## config.mk

```make
export PLATFORM = asap7
export DESIGN_NAME = bitty_seq
export DESIGN_NICKNAME = d
export VERILOG_FILES = /design/src/rtl/bitty_seq_pkg.sv /design/src/rtl/bitty_seq_timer.sv /design/src/rtl/bitty_seq.sv
export SDC_FILE = /design/constraint.sdc
export NUM_CORES = 1
export LEC_CHECK = 0
export BUFFER_PORTS_ARGS = -buffer_cell BUFx2_ASAP7_75t_R
export CAP_MARGIN = 10
export CORE_MARGIN = 1
export CORE_UTILIZATION = 45
export CORNER = BC
export DETAILED_ROUTE_END_ITERATION = 6
export PLACE_DENSITY_LB_ADDON = 0.3
export SYNTH_ARGS = -nofsm -noshare
export SYNTH_HDL_FRONTEND = slang
export SYNTH_HIERARCHICAL = 1
export SYNTH_MINIMUM_KEEP_SIZE = 0
export SYNTH_SLANG_ARGS = --single-unit
```

## constraint.sdc

```tcl
# times in ps, capacitances in fF
create_clock -name clk -period 180 [get_ports clk]
set_clock_uncertainty 5 [all_clocks]
set_input_delay 27 -clock clk [delete_from_list [all_inputs] [get_ports clk]]
set_output_delay 27 -clock clk [all_outputs]
set_load 2 [all_outputs]
```

## src/rtl/bitty_seq_pkg.sv

```systemverilog
// Shared state encoding for the bitty fetch/execute sequencer.
package bitty_seq_pkg;

  localparam int SEQ_STATE_W = 3;

  typedef enum logic [SEQ_STATE_W-1:0] {
    S_IDLE   = 3'd0,
    S_FETCH  = 3'd1,
    S_ISSUE  = 3'd2,
    S_EXEC   = 3'd3,
    S_COMMIT = 3'd4,
    S_HALT   = 3'd5
  } seq_state_t;

endpackage

```

## src/rtl/bitty_seq_timer.sv

```systemverilog
// Clearable up-counter with a terminal-count compare against a fixed value.
module bitty_seq_timer #(
  parameter int W = 4
) (
  input  logic         clk,
  input  logic         reset,
  input  logic         clr_i,
  input  logic         inc_i,
  input  logic [W-1:0] tc_val_i,
  output logic         tc_o
);

  logic [W-1:0] cnt_q, cnt_d;

  always_comb begin
    cnt_d = cnt_q;
    if (clr_i)      cnt_d = '0;
    else if (inc_i) cnt_d = cnt_q + 1'b1;
  end

  always_ff @(posedge clk or posedge reset) begin
    if (reset) cnt_q <= '0;
    else       cnt_q <= cnt_d;
  end

  assign tc_o = (cnt_q == tc_val_i);

endmodule

```

## src/rtl/bitty_seq.sv

```systemverilog
// Handshake fetch/execute sequencer with halt/single-step and retire counter.
// Optional EXEC watchdog enabled by defining BITTY_SEQ_WDT_EN.
//
// state  | meaning
// IDLE   | waiting for start (or halt_req) after reset
// FETCH  | instruction memory read held for MEM_LAT cycles
// ISSUE  | one-cycle run pulse into the core
// EXEC   | waiting for done from the core
// COMMIT | one-cycle PC advance, retire count update
// HALT   | stopped at an instruction boundary, debug control
module bitty_seq
  import bitty_seq_pkg::*;
#(
  parameter int MEM_LAT    = 1,
  parameter int WDT_CYCLES = 64,
  parameter int ICNT_W     = 16
) (
  input  logic                   clk,
  input  logic                   reset,
  input  logic                   start,
  input  logic                   halt_req,
  input  logic                   step_req,
  input  logic                   done,
  output logic                   mem_rd,
  output logic                   ir_load,
  output logic                   run,
  output logic                   en_pc,
  output logic                   busy,
  output logic                   halted,
  output logic [SEQ_STATE_W-1:0] state_o,
  output logic [ICNT_W-1:0]      instr_count,
  output logic                   wdt_err
);

  localparam logic [3:0] LAT_TC = 4'(MEM_LAT - 1);

  seq_state_t        state_q, state_d;
  logic              step_q, step_d;
  logic [ICNT_W-1:0] cnt_q, cnt_d;
  logic              lat_tc;

  bitty_seq_timer #(.W(4)) u_lat (
    .clk      (clk),
    .reset    (reset),
    .clr_i    (state_q != S_FETCH),
    .inc_i    (state_q == S_FETCH),
    .tc_val_i (LAT_TC),
    .tc_o     (lat_tc)
  );

`ifdef BITTY_SEQ_WDT_EN
  localparam int WDT_W = (WDT_CYCLES > 2) ? $clog2(WDT_CYCLES) : 1;
  localparam logic [WDT_W-1:0] WDT_TC = WDT_W'(WDT_CYCLES - 1);

  logic wdt_tc;
  logic wdt_err_q, wdt_err_d;

  bitty_seq_timer #(.W(WDT_W)) u_wdt (
    .clk      (clk),
    .reset    (reset),
    .clr_i    (state_q != S_EXEC),
    .inc_i    ((state_q == S_EXEC) && !done),
    .tc_val_i (WDT_TC),
    .tc_o     (wdt_tc)
  );

  always_ff @(posedge clk or posedge reset) begin
    if (reset) wdt_err_q <= 1'b0;
    else       wdt_err_q <= wdt_err_d;
  end

  assign wdt_err = wdt_err_q;
`else
  // Watchdog absent; the parameter stays so both builds share one interface.
  assign wdt_err = 1'b0 & (WDT_CYCLES > 0);
`endif

  always_comb begin
    state_d = state_q;
    step_d  = step_q;
    cnt_d   = cnt_q;
`ifdef BITTY_SEQ_WDT_EN
    wdt_err_d = wdt_err_q;
`endif
    case (state_q)
      S_IDLE: begin
        if (halt_req)   state_d = S_HALT;
        else if (start) state_d = S_FETCH;
      end
      S_FETCH: begin
        if (lat_tc) state_d = S_ISSUE;
      end
      S_ISSUE: begin
        state_d = done ? S_COMMIT : S_EXEC;
      end
      S_EXEC: begin
        if (done) state_d = S_COMMIT;
`ifdef BITTY_SEQ_WDT_EN
        else if (wdt_tc) begin
          state_d   = S_HALT;
          wdt_err_d = 1'b1;
        end
`endif
      end
      S_COMMIT: begin
        cnt_d = cnt_q + 1'b1;
        if (halt_req || step_q) begin
          state_d = S_HALT;
          step_d  = 1'b0;
        end else begin
          state_d = S_FETCH;
        end
      end
      S_HALT: begin
        if (start) begin
          state_d = S_FETCH;
          step_d  = 1'b0;
`ifdef BITTY_SEQ_WDT_EN
          wdt_err_d = 1'b0;
`endif
        end else if (step_req) begin
          state_d = S_FETCH;
          step_d  = 1'b1;
        end
      end
      default: state_d = S_IDLE;
    endcase
  end

  always_ff @(posedge clk or posedge reset) begin
    if (reset) begin
      state_q <= S_IDLE;
      step_q  <= 1'b0;
      cnt_q   <= '0;
    end else begin
      state_q <= state_d;
      step_q  <= step_d;
      cnt_q   <= cnt_d;
    end
  end

  // Every output is a decode of registered state, never of an input.
  assign mem_rd      = (state_q == S_FETCH);
  assign ir_load     = (state_q == S_FETCH) && lat_tc;
  assign run         = (state_q == S_ISSUE);
  assign en_pc       = (state_q == S_COMMIT);
  assign busy        = (state_q != S_IDLE) && (state_q != S_HALT);
  assign halted      = (state_q == S_HALT);
  assign state_o     = state_q;
  assign instr_count = cnt_q;

endmodule

```

## asap7_excerpts/config.mk

```make
# Excerpt of asap7/config.mk
# The design's config.mk overrides what is set with ?=.
export DONT_USE_CELLS          = *x1p*_ASAP7* *xp*_ASAP7*
export DONT_USE_CELLS          += SDF* ICG*
export MIN_ROUTING_LAYER       ?= M2
export MIN_CLK_ROUTING_LAYER   ?= M4
export MAX_ROUTING_LAYER       ?= M7
```

## asap7_excerpts/tech.lef

```lef
# Excerpt of asap7/lef/asap7_tech_1x_201209.lef
LAYER M2
  TYPE ROUTING ;
  DIRECTION HORIZONTAL ;
  WIDTH 0.018 ;
  PITCH 0.045 0.036 ;
END M2
LAYER M3
  TYPE ROUTING ;
  DIRECTION VERTICAL ;
  PITCH 0.036 ;
  WIDTH 0.018 ;
END M3
LAYER M4
  TYPE ROUTING ;
  DIRECTION HORIZONTAL ;
  PITCH 0.048 ;
  WIDTH 0.024 ;
END M4
LAYER M5
  TYPE ROUTING ;
  DIRECTION VERTICAL ;
  PITCH 0.048 ;
  WIDTH 0.024 ;
END M5
LAYER M6
  TYPE ROUTING ;
  DIRECTION HORIZONTAL ;
  PITCH 0.064 ;
  WIDTH 0.032 ;
END M6
LAYER M7
  TYPE ROUTING ;
  DIRECTION VERTICAL ;
  PITCH 0.064 ;
  WIDTH 0.032 ;
  TYPE ROUTING ;
  DIRECTION VERTICAL ;
END M7
# Excerpt of asap7/lef/asap7sc7p5t_28_R_1x_220121a.lef
SITE asap7sc7p5t
  CLASS CORE ;
  SIZE 0.054 BY 0.270 ;
END asap7sc7p5t
```

## asap7_excerpts/setRC.tcl

```tcl
# Excerpt of asap7/setRC.tcl
# Resistance in kohm and capacitance in fF, per um of wire. Final timing uses extracted values instead.
set_layer_rc -layer M2 -resistance 4.62311E-02 -capacitance 1.84542E-01
set_layer_rc -layer M3 -resistance 3.63251E-02 -capacitance 1.53955E-01
set_layer_rc -layer M4 -resistance 2.03083E-02 -capacitance 1.89434E-01
set_layer_rc -layer M5 -resistance 1.93005E-02 -capacitance 1.71593E-01
set_layer_rc -layer M6 -resistance 1.18619E-02 -capacitance 1.76146E-01
set_layer_rc -layer M7 -resistance 1.25311E-02 -capacitance 1.47030E-01
set_wire_rc -signal -resistance 3.23151E-02 -capacitance 1.73323E-01
set_wire_rc -clock -resistance 5.13971E-02 -capacitance 1.44549E-01
```

## asap7_excerpts/cells.lib

```liberty
/* Excerpt of the cell library that the flow read, with its values unchanged. It holds, for a
   selection of cell families, the type with the most instances after synthesis of run 1. Some cells
   of the worst setup path after synthesis of run 1 are included. Delay tables are given for some
   arcs of that path. All files have the units and conditions of the first. Other cells, attributes
   and tables are omitted. */
/* asap7/lib/NLDM/asap7sc7p5t_INVBUF_RVT_FF_nldm_220122.lib.gz */
library (asap7sc7p5t_INVBUF_RVT_FF_nldm_211120) {
  delay_model : table_lookup;
  capacitive_load_unit (1,ff);
  leakage_power_unit : "1pW";
  time_unit : "1ps";
  voltage_unit : "1V";
  input_threshold_pct_fall : 50;
  input_threshold_pct_rise : 50;
  nom_temperature : 0;
  nom_voltage : 0.77;
  output_threshold_pct_fall : 50;
  output_threshold_pct_rise : 50;
  slew_lower_threshold_pct_fall : 10;
  slew_lower_threshold_pct_rise : 10;
  slew_upper_threshold_pct_fall : 90;
  slew_upper_threshold_pct_rise : 90;
  operating_conditions (PVT_0P77V_0C) {
    process : 1;
    temperature : 0;
    voltage : 0.77;
  }
  lu_table_template (delay_template_7x7_x1) {
    variable_1 : input_net_transition;
    variable_2 : total_output_net_capacitance;
  }
  cell (BUFx6f_ASAP7_75t_R) {
    area : 0.1458;
    pin (Y) {
      direction : output;
      function : "A";
      max_capacitance : 184.32;
      timing () {
        related_pin : "A";
        timing_sense : positive_unate;
        timing_type : combinational;
        cell_fall (delay_template_7x7_x1) {
          index_1 ("5, 10, 20, 40, 80, 160, 320");
          index_2 ("2.88, 5.76, 11.52, 23.04, 46.08, 92.16, 184.32");
          values ( \
            "11.6621, 13.293, 16.0337, 20.8956, 30.1405, 48.369, 84.7359", \
            "13.3651, 14.9841, 17.745, 22.5971, 31.841, 50.0699, 86.4332", \
            "16.4406, 18.0847, 20.795, 25.6444, 34.9128, 53.1437, 89.5148", \
            "20.8547, 22.59, 25.426, 30.38, 39.6808, 57.9089, 94.2168", \
            "27.0463, 28.9333, 31.9833, 37.1106, 46.4456, 64.7215, 101.006", \
            "35.7222, 37.8226, 41.1084, 46.4533, 55.8543, 74.0139, 110.301", \
            "48.2373, 50.5824, 54.2681, 60.1279, 69.7688, 87.9994, 124.265" \
          );
        }
      }
    }
    pin (A) {
      direction : input;
      capacitance : 1.33316;
    }
  }
  cell (INVx1_ASAP7_75t_R) {
    area : 0.04374;
    leakage_power () {
      value : 32.6162;
    }
    pin (Y) {
      direction : output;
      function : "!A";
      max_capacitance : 46.08;
    }
    pin (A) {
      direction : input;
      capacitance : 0.683716;
    }
  }
}
/* asap7/lib/NLDM/asap7sc7p5t_SIMPLE_RVT_FF_nldm_211120.lib.gz */
library (asap7sc7p5t_SIMPLE_RVT_FF_nldm_250407) {
  lu_table_template (delay_template_7x7) {
    variable_1 : input_net_transition;
    variable_2 : total_output_net_capacitance;
  }
  cell (AND2x2_ASAP7_75t_R) {
    area : 0.08748;
    cell_leakage_power : 91.3895;
    leakage_power () {
      value : 91.3895;
    }
    pin (Y) {
      direction : output;
      function : "(A * B)";
      max_capacitance : 92.16;
    }
    pin (A) {
      direction : input;
      capacitance : 0.565527;
    }
    pin (B) {
      direction : input;
      capacitance : 0.577011;
    }
  }
  cell (OR4x1_ASAP7_75t_R) {
    area : 0.10206;
    cell_leakage_power : 68.2901;
    leakage_power () {
      value : 68.2901;
    }
    pin (Y) {
      direction : output;
      function : "(A) + (B) + (C) + (D)";
      max_capacitance : 46.08;
    }
    pin (A) {
      direction : input;
      capacitance : 0.65693;
    }
    pin (B) {
      direction : input;
      capacitance : 0.613645;
    }
    pin (C) {
      direction : input;
      capacitance : 0.612334;
    }
    pin (D) {
      direction : input;
      capacitance : 0.630443;
    }
  }
  cell (OR5x1_ASAP7_75t_R) {
    area : 0.11664;
    pin (Y) {
      direction : output;
      function : "(A) + (B) + (C) + (D) + (E)";
      max_capacitance : 46.08;
      timing () {
        related_pin : "E";
        timing_sense : positive_unate;
        timing_type : combinational;
        cell_fall (delay_template_7x7) {
          index_1 ("5, 10, 20, 40, 80, 160, 320");
          index_2 ("0.72, 1.44, 2.88, 5.76, 11.52, 23.04, 46.08");
          values ( \
            "31.5083, 34.6834, 39.835, 48.3359, 63.0679, 90.3514, 143.77", \
            "32.3439, 35.5111, 40.6736, 49.1681, 63.9006, 91.1815, 144.6", \
            "33.7983, 36.968, 42.1233, 50.6051, 65.3382, 92.6386, 146.06", \
            "36.176, 39.3605, 44.5211, 53.0345, 67.7755, 95.0875, 148.482", \
            "39.1863, 42.4702, 47.7857, 56.4203, 71.3412, 98.781, 152.188", \
            "43.464, 46.8916, 52.3713, 61.2829, 76.4368, 104.05, 157.606", \
            "50.9656, 54.6716, 60.5459, 69.905, 85.5438, 113.487, 167.243" \
          );
        }
      }
    }
    pin (A) {
      direction : input;
      capacitance : 0.56734;
    }
    pin (B) {
      direction : input;
      capacitance : 0.522478;
    }
    pin (C) {
      direction : input;
      capacitance : 0.520474;
    }
    pin (D) {
      direction : input;
      capacitance : 0.52088;
    }
    pin (E) {
      direction : input;
      capacitance : 0.561649;
    }
  }
  cell (XNOR2x2_ASAP7_75t_R) {
    area : 0.16038;
    cell_leakage_power : 154.365;
    leakage_power () {
      value : 154.365;
    }
    pin (Y) {
      direction : output;
      function : "(A * B) + (!A * !B)";
      max_capacitance : 92.16;
    }
    pin (A) {
      direction : input;
      capacitance : 1.08224;
    }
    pin (B) {
      direction : input;
      capacitance : 1.01434;
    }
  }
}
/* asap7/lib/NLDM/asap7sc7p5t_SEQ_RVT_FF_nldm_220123.lib */
library (asap7sc7p5t_SEQ_RVT_FF_nldm_220123) {
  cell (DFFASRHQNx1_ASAP7_75t_R) {
    area : 0.37908;
    leakage_power () {
      value : 190.671;
    }
    pin (QN) {
      direction : output;
      function : "IQN";
      max_capacitance : 46.08;
    }
    pin (CLK) {
      direction : input;
      capacitance : 0.503152;
    }
    pin (D) {
      direction : input;
      capacitance : 0.623429;
    }
    pin (RESETN) {
      direction : input;
      capacitance : 0.802909;
    }
    pin (SETN) {
      direction : input;
      capacitance : 1.16446;
    }
    ff (IQN,IQNN) {
      clear : "!SETN";
      clocked_on : "CLK";
      next_state : "!D";
      preset : "!RESETN";
    }
  }
}
```

## The excerpt's cells in the synthesized netlist of run 1

Cells by type:

| cell type | count | total area (um^2) |
|---|---|---|
| INVx1 | 27 | 1.181 |
| DFFASRHQNx1 | 24 | 9.098 |
| XNOR2x2 | 10 | 1.604 |
| OR4x1 | 10 | 1.021 |
| AND2x2 | 7 | 0.612 |
| OR5x1 | 6 | 0.700 |
| BUFx6f | 3 | 0.437 |
| other types (20) | 59 | 6.167 |
| total | 146 | 20.820 |

## Cell delays on the worst setup path before layout of run 1

Ideal clock, no wire load.

- Path type: reg2reg
- Launch clock arrival: 0.0 ps

Arcs:

| cell type | arc | edges | input transition (ps) | fanout | output load (fF) | cell delay (ps) |
|---|---|---|---|---|---|---|
| DFFASRHQNx1 | CLK->QN | rise->fall | 0.0 | 4 | 3.44 | 47.1 |
| OR2x2 | A->Y | fall->fall | 29.5 | 1 | 0.56 | 20.2 |
| OR5x1 | E->Y | fall->fall | 6.3 | 5 | 3.67 | 42.4 |
| BUFx6f | A->Y | fall->fall | 26.5 | 10 | 6.81 | 20.0 |
| OR5x1 | C->Y | fall->fall | 9.8 | 1 | 1.70 | 34.7 |
| XNOR2x1 | B->Y | fall->rise | 16.6 | 1 | 0.62 | 9.6 |

- Arrival: 174.0 ps
- Required time: 159.7 ps
- Setup slack: -14.3 ps

==> summary.md, run 1 <==
| Metric | Value |
|---|---|
| Routed length per placed instance | 1.391 um |
| Share of layout cells above drive strength 1 | 0.4635 |
| Leading area contributor after synthesis | DFFASRHQNx1 |
| RR Endpoint | instr_count[15]$_DFFE_PP0P_ |
| Worst-Margin Slew | 124.2 ps |
| Worst-path clk slew | 29 ps |
| Chip Height | 8.801 um |
| Compound-Gate Fraction of Synth Area | 0.07983 |
| R2R depth | 5 |
| CTS max path bufs | 2 |
| Hold Startpoint | start |
| Worst hold stages | 3 |
| Clk sinks | 24 |
| CP Class | flop to output pin |
| DRT Pass-1 Iters | 3 |
| Max_cap viols | 0 |
| Required @ worst endpoint | 148 ps |
| Area share of fa/ha/maj cells after synthesis | 0 |
| CTS tree | built |
| Initial Util | 0.4760 |
| Net Sw Power | 364.2 uW |
| Seq/Total Area, Yosys | 0.4370 |
| Sw frac | 0.3715 |
| Simple-gate portion of the synthesized area | 0.2220 |
| Mapped Cells | 146 |
| Synth top area share | 0.4370 |
| FF-to-FF setup slack | -14 ps |
| P&R area growth vs syn | 41.04% |
| Crit-path slowest cell | DFFASRHQNx1 |
| Core box area | 43.74 um2 |
| Largest family of logic cells by synthesized area | simple AND/OR/NAND/NOR gates |
| Relative slew margins | 0.6120 |
| Die area | 77.46 um2 |
| Int Pwr | 616.2 uW |
| Final Slew Violations | 0 |
| Ports | 32 |
| Gpl congestion | 0.4792 |
| Worst Path Arrival | 167 ps |
| Maximum clock rate | 5016 MHz |
| RSZ-0062 raised after global routing | yes |
| Final Hold Viols | 0 |
| Min-delay worst type | primary input to flop |
| Port Buf Inserts | 30 |
| Period utilization | 1.108 |
| Overall power | 980.4 uW |
| Gr busiest metal | M3 |
| Crit-path max FO | 4 |
| Final min period | 199.4 ps |
| Die extent in x | 8.801 um |
| H-tree depth | 1 |
| Drt drc | 0 |
| XOR/XNOR Fraction of Synth Area | 0.1499 |
| GR Util M4 | 0.02091 |
| Antenna fix cells | 0 |
| Final setup fails | 22 |
| DR vias/cell | 5.641 |
| Antenna Nets Post-Route | 0 |
| Failing checks | negative setup slack |
| Pin count of the biggest net entering global routing | 21 |
| WHS | 2.655 ps |
| Cell Area, Synth | 20.82 um2 |
| M2 usage | 0.1258 |
| Via count | 1585 |
| Clock root cell | BUFx2 |
| Routed wire length | 391 um |
| Max incr delay on CP | 59 ps |
| Crit-path cells | INVx6, BUFx6f, AND3x4, AND2x4, BUFx6f |
| GRT Util Overall | 0.06321 |
| First-pass GRT wire length | 638 um |
| DR iter-0 viols | 20 |
| Final worst slack | -19.37 ps |
| Warnings from Yosys | 33 |
| VDD IR max | 0.007147 V |
| Worst hold endpoint | step_q$_DFFE_PP0P_ |
| Leakage | 0.01817 uW |
| Status | complete, but fails checks |
| Reg-to-Reg Start | instr_count[1]$_DFFE_PP0P_ |
| Vias in the first global route | 1482 |
| Clock Power Share | 0.111 |
| Crit path from | state_o[0]$_DFFE_PP0P_ |
| Rows | 24 |
| Syn Area/Cell | 0.1426 um2 |
| Synth area leaders | DFFASRHQNx1, XNOR2x2, INVx1, OR4x1, XNOR2x1 |
| Startpoint Class | flop |
| Synth cell types | 27 |
| CP dominant cell by count | BUFx6f |
| Final setup TNS | -199.5 ps |
| Flop pwr share | 0.219 |
| Clock latency on the worst-skew pair | 37 ps |
| Grt M3 use | 0.1373 |
| HPWL after DPL | 298.5 um |
| Critical path endpoint category | output pin |
| CTS buffer count | 3 |
| Nets | 240 |
| FF+latch count, synth | 24 |
| Comb power frac | 0.670 |
| Pwr/cell area | 33390 mW/mm2 |
| GR Overflow Total | 0 |
## cells by family (layout without fill, tap and decap cells)
group	count (synthesis)	after routing
DFF	24	24
and+or+nand+nor	48	48
xor gates and xnor gates	19	19
AOI/OAI and AO/OA	15	15
other	3	29
buffers and inverters	37	98
## cell usage after synthesis (all sizes together)
library cell and number:
XNOR2 15, AO21 4, OA31 1, OA211 1
NOR2 4, NOR3 1, INV 29, OAI21 3
OA21 5, TIEHI 2, AOI21 1, OR4 10
TIELO 1, OR3 5, AND2 7, XOR2 4
AND4 2, AND3 6, NAND2 2, DFFASRHQN 24
OR5 6, OR2 5, BUF 8
## per-layer routing
layer | routed length, um | vias up
M2 | 133 | 871
M5 | 20 | 0
M1 | - | 605
M6 | 0 | 0
M4 | 26 | 27
M3 | 210 | 82
M7 | 0 | -
## per-stage QoR
| step | setup WS [ps] | cells | cell area [um2] | util |
|---|---|---|---|---|
| 2_1_floorplan | -12.17 | 172 | 22.02 | - |
| 3_3_place_gp | -8.488 | 261 | 26.56 | 0.6073 |
| 3_5_place_dp | -11.39 | 261 | 26.56 | 0.6073 |
| 4_1_cts | -18.08 | 277 | 28.53 | 0.6523 |
| 5_1_grt | -23.56 | 281 | 29.36 | 0.6713 |
| 6_report | -19.37 | 281 | 29.36 | 0.6713 |
## power by group through the flow
stage | registers, uW | clock network (uW) | logic (uW)
2_1_floorplan | 225 | 0 | 351
3_3_place_gp | 224 | 0 | 464
3_5_place_dp | 225 | 0 | 470
4_1_cts | 216 | 110 | 564
5_1_grt | 217 | 114 | 678
6_report | 215 | 109 | 656
## critical path, delay by kind of cell (launching register included)
family | cells | cell delay, ps
flops | 1 | 59
buf+inv | 3 | 33
simple gates | 2 | 38
## sequential cells by signal, summed over array words and instances (netlist names)
| signal | count |
|---|---|
| state_o | 3 |
| u_lat/cnt_q | 4 |
| step_q | 1 |
| instr_count | 16 |
## worst max path at each step
stage / endpoint / slack (ps) / depth (start not counted)
final: ir_load / -19 / 5
after global routing: busy / -24 / 4
after CTS: busy / -18 / 4
after detailed placement: u_lat/cnt_q[3]$_DFFE_PP0P_ / -11 / 5
after global placement: u_lat/cnt_q[3]$_DFFE_PP0P_ / -8 / 5
after floorplan: instr_count[14]$_DFFE_PP0P_ / -12 / 6
## layout make-up
| cell class | count | area [um2] |
|---|---|---|
| fill | 216 | 14.38 |
| tie | 29 | 1.268 |
| sequential | 24 | 9.098 |
| tap | 48 | 1.400 |
| clock buffer | 4 | 0.3937 |
| multi-input combinational | 82 | 9.579 |
| timing repair buffer | 65 | 6.094 |
| inverter | 29 | 1.531 |
## layout by cell type, fill, tap and decap left out, drive strengths merged
cell       synthesis  routed
AND2               7       7
AND3               6       6
AND4               2       2
AO21               4       4
AOI21              1       1
BUF                8      69
DFFASRHQN         24      24
INV               29      29
NAND2              2       2
NOR2               4       4
NOR3               1       1
OA21               5       5
OA211              1       1
OA31               1       1
OAI21              3       3
OR2                5       5
OR3                5       5
OR4               10      10
OR5                6       6
TIEHI              2      24
TIELO              1       5
XNOR2             15      15
XOR2               4       4
## timing repair
item / CTS / global route
pin swaps: 12 / 5
setup buffers: 9 / 4
gates resized for setup: 19 / 15
hold buffers: 3 / 0
setup endpoints to repair: 21 / 25
hold endpoints to repair: 5 / 0
Note: power is estimated with default switching activity, not from simulation.
==> run 2, diff against run 1 <==
--- a/config.mk
+++ b/config.mk
@@ -5,7 +5,7 @@
 export SDC_FILE = /design/constraint.sdc
 export NUM_CORES = 1
 export LEC_CHECK = 0
-export BUFFER_PORTS_ARGS = -buffer_cell BUFx2_ASAP7_75t_R
+export BUFFER_PORTS_ARGS = -buffer_cell BUFx4_ASAP7_75t_R
 export CAP_MARGIN = 10
 export CORE_MARGIN = 1
 export CORE_UTILIZATION = 45
==> summary.md, run 2 (synthesis results as in run 1) <==
| Metric | Value |
|---|---|
| Status | complete, but fails checks |
| Failing checks | negative setup slack |
| RSZ-0062 raised after global routing | yes |
| CTS max path bufs | 2 (unchanged) |
| Placed Cells | 259 (-0.77%) |
| Crit-path cells | BUFx3, INVx6, BUFx6f, AND3x4, AND2x4, BUFx6f |
| Ports | 32 (unchanged) |
| HPWL after DPL | 304.7 um (+2.1%) |
| CTS buffer count | 3 (unchanged) |
| Clock Power Share | 0.096 (-0.015) |
| Min-delay worst type | primary input to flop |
| GR Overflow Total | 0 (unchanged) |
| Post-Layout Cell Count | 284 (+1.1%) |
| Number of flip-flops in the largest register | 16 (unchanged) |
| Startpoint Class | flop |
| Sw frac | 0.3829 (+0.01143) |
| Worst path bufs/invs | 4 (+1) |
| First-pass GRT wire length | 695 um (+8.9%) |
| Clk sinks | 24 (unchanged) |
| Antenna fix cells | 0 (unchanged) |
| Max_cap viols | 0 (unchanged) |
| Final Slew Violations | 0 (unchanged) |
| DRT Pass-1 Iters | 3 (unchanged) |
| Final Hold Viols | 0 (unchanged) |
| Antenna Nets Post-Route | 0 (unchanged) |
| WHS | 2.752 ps (+0.09657 ps) |
| Die extent in x | 8.801 um (unchanged) |
| Required @ worst endpoint | 148 ps (about the same) |
| Chip Height | 8.801 um (unchanged) |
| Gpl congestion | 0.4877 (+1.8%) |
| Cell Area, Placed | 27.26 um2 (+2.6%) |
| H-tree depth | 1 (unchanged) |
| Clock latency on the worst-skew pair | 39 ps (+2 ps) |
| M4 routed WL | 28 um (+7.7%) |
| Nets | 243 (+1.3%) |
| Final worst slack | -20.31 ps (-0.9431 ps) |
| Via count | 1612 (+1.7%) |
| P&R area growth vs syn | 46.71% |
| Die area | 77.46 um2 (unchanged) |
| CTS tree | built |
| CP dominant cell by count | BUFx6f |
| Maximum clock rate | 4992 MHz (-0.47%) |
| Commonest non-fill, non-tap cells in the layout | INVx1, BUFx3, DFFASRHQNx1, TIEHIx1, BUFx4 |
| Share of layout cells above drive strength 1 | 0.4831 (+0.01953) |
| Period utilization | 1.113 (+0.005239) |
| DR iter-0 viols | 14 (-30%) |
| Routed length per placed instance | 1.465 um (+5.3%) |
| Worst Path Arrival | 168 ps (about the same) |
| Routed wire length | 416 um (+6.4%) |
| Int Pwr | 595.2 uW (-3.4%) |
| DR vias/cell | 5.676 (+0.63%) |
| Relative slew margins | 0.6137 (+0.001731) |
| Max incr delay on CP | 48 ps (-11 ps) |
| Critical path endpoint category | output pin |
| Initial Util | 0.4760 (unchanged) |
| GRT Util Overall | 0.06997 (+0.006761) |
| CP Class | flop to output pin |
| # fillers | 220 (+1.9%) |
| Final setup fails | 24 (+9.1%) |
| Flop pwr share | 0.219 (about the same) |
| Core box area | 43.74 um2 (unchanged) |
| VDD IR max | 0.007165 V (+0.25%) |
| Leakage | 0.02003 uW (+10%) |
| Top cell family by delay on the critical path | buffers and inverters |
| M3 wire length | 225 um (+7.1%) |
| Crit-path max FO | 5 (+1) |
| Rows | 24 (unchanged) |
| Vias in the first global route | 1581 (+6.7%) |
| Clock root cell | BUFx2 |
| Pwr/cell area | 31580 mW/mm2 (-5.4%) |
| Comb power frac | 0.685 (+0.015) |
| Final min period | 200.3 ps (+0.9431 ps) |
| Post-route cell area | 30.55 um2 (+4.0%) |
| Pin count of the biggest net entering global routing | 21 (unchanged) |
| Drt drc | 0 (unchanged) |
| Overall power | 964.6 uW (-1.6%) |
| Port Buf Inserts | 30 (unchanged) |
| Crit-path slowest cell | DFFASRHQNx1 |
| DRT M2 WL | 145 um (+9.0%) |
| Net Sw Power | 369.4 uW (+1.4%) |
| Worst-path clk slew | 31 ps (+2 ps) |
| Worst-Margin Slew | 123.6 ps (-0.5538 ps) |
-- run 2: cell type report --
class,instances,area [um2],area share
multi-input cells,82,9.827,0.3217
tie cells,29,1.268,0.04153
clock inverters,1,0.07290,0.002387
flip-flops and latches,24,9.098,0.2979
well taps,48,1.400,0.04582
repair buffers,68,7.188,0.2353
clock buffers,3,0.2187,0.007160
inverters,29,1.473,0.04821
-- run 2: power groups by stage --
stage | clock network, uW | logic, uW | registers (uW)
after global placement | 0 | 486 | 224
after detailed placement | 0 | 492 | 225
after CTS | 94.2 | 641 | 214
final | 92.4 | 661 | 212
after floorplan | 0 | 351 | 225
after global routing | 99.0 | 684 | 213
-- run 2: per-stage QoR --
step                      setup TNS [ps]    util  worst slack, ps
final                             -257.9  0.6983           -20.31
after global routing              -368.3  0.6983           -25.35
after CTS                         -246.8  0.6923           -20.07
after detailed placement          -95.24  0.6233           -12.21
after global placement            -63.07  0.6233           -8.590
after floorplan                   -67.91       -           -12.17
-- run 2: repair_timing --
action                                  4_1_cts  5_1_grt
hold buffers                                  2        0
setup buffers                                17        1
endpoints found under the hold margin         4        0
pin swaps                                    13        7
cloned                                        1        0
gates resized for setup                      30        5
endpoints found under the setup margin       21       26
-- run 2: tightest hold or removal path: stages --
cell     delay (ps)
BUFx4            16
NAND2x1           9
AOI21x1           7
-- run 2: metal layers --
layer | track usage | part of all wire | up-vias
M1 | - | - | 610
M2 | 0.1395 | 0.35 | 889
M3 | 0.1570 | 0.54 | 87
M4 | 0.01823 | 0.067 | 26
M5 | 0.02245 | 0.041 | 0
M6 | 0 | 0 | 0
M7 | 0 | 0 | -
-- run 2: final timing paths --
| kind | slack [ps] | from | to | cells after the start |
|---|---|---|---|---|
| worst max-delay path | -20 | state_o[0]$_DFFE_PP0P_ | ir_load | 6 |
| worst min-delay path | 3 | step_req | step_q$_DFFE_PP0P_ | 3 |
| worst max register to register | -20 | state_o[0]$_DFFE_PP0P_ | instr_count[15]$_DFFE_PP0P_ | 6 |
| worst min register to register | 38 | step_q$_DFFE_PP0P_ | step_q$_DFFE_PP0P_ | 1 |
| max in group asynchronous | 120 | reset | instr_count[0]$_DFFE_PP0P_ | 3 |
| min in group asynchronous | 11 | reset | u_lat/cnt_q[2]$_DFFE_PP0P_ | 4 |
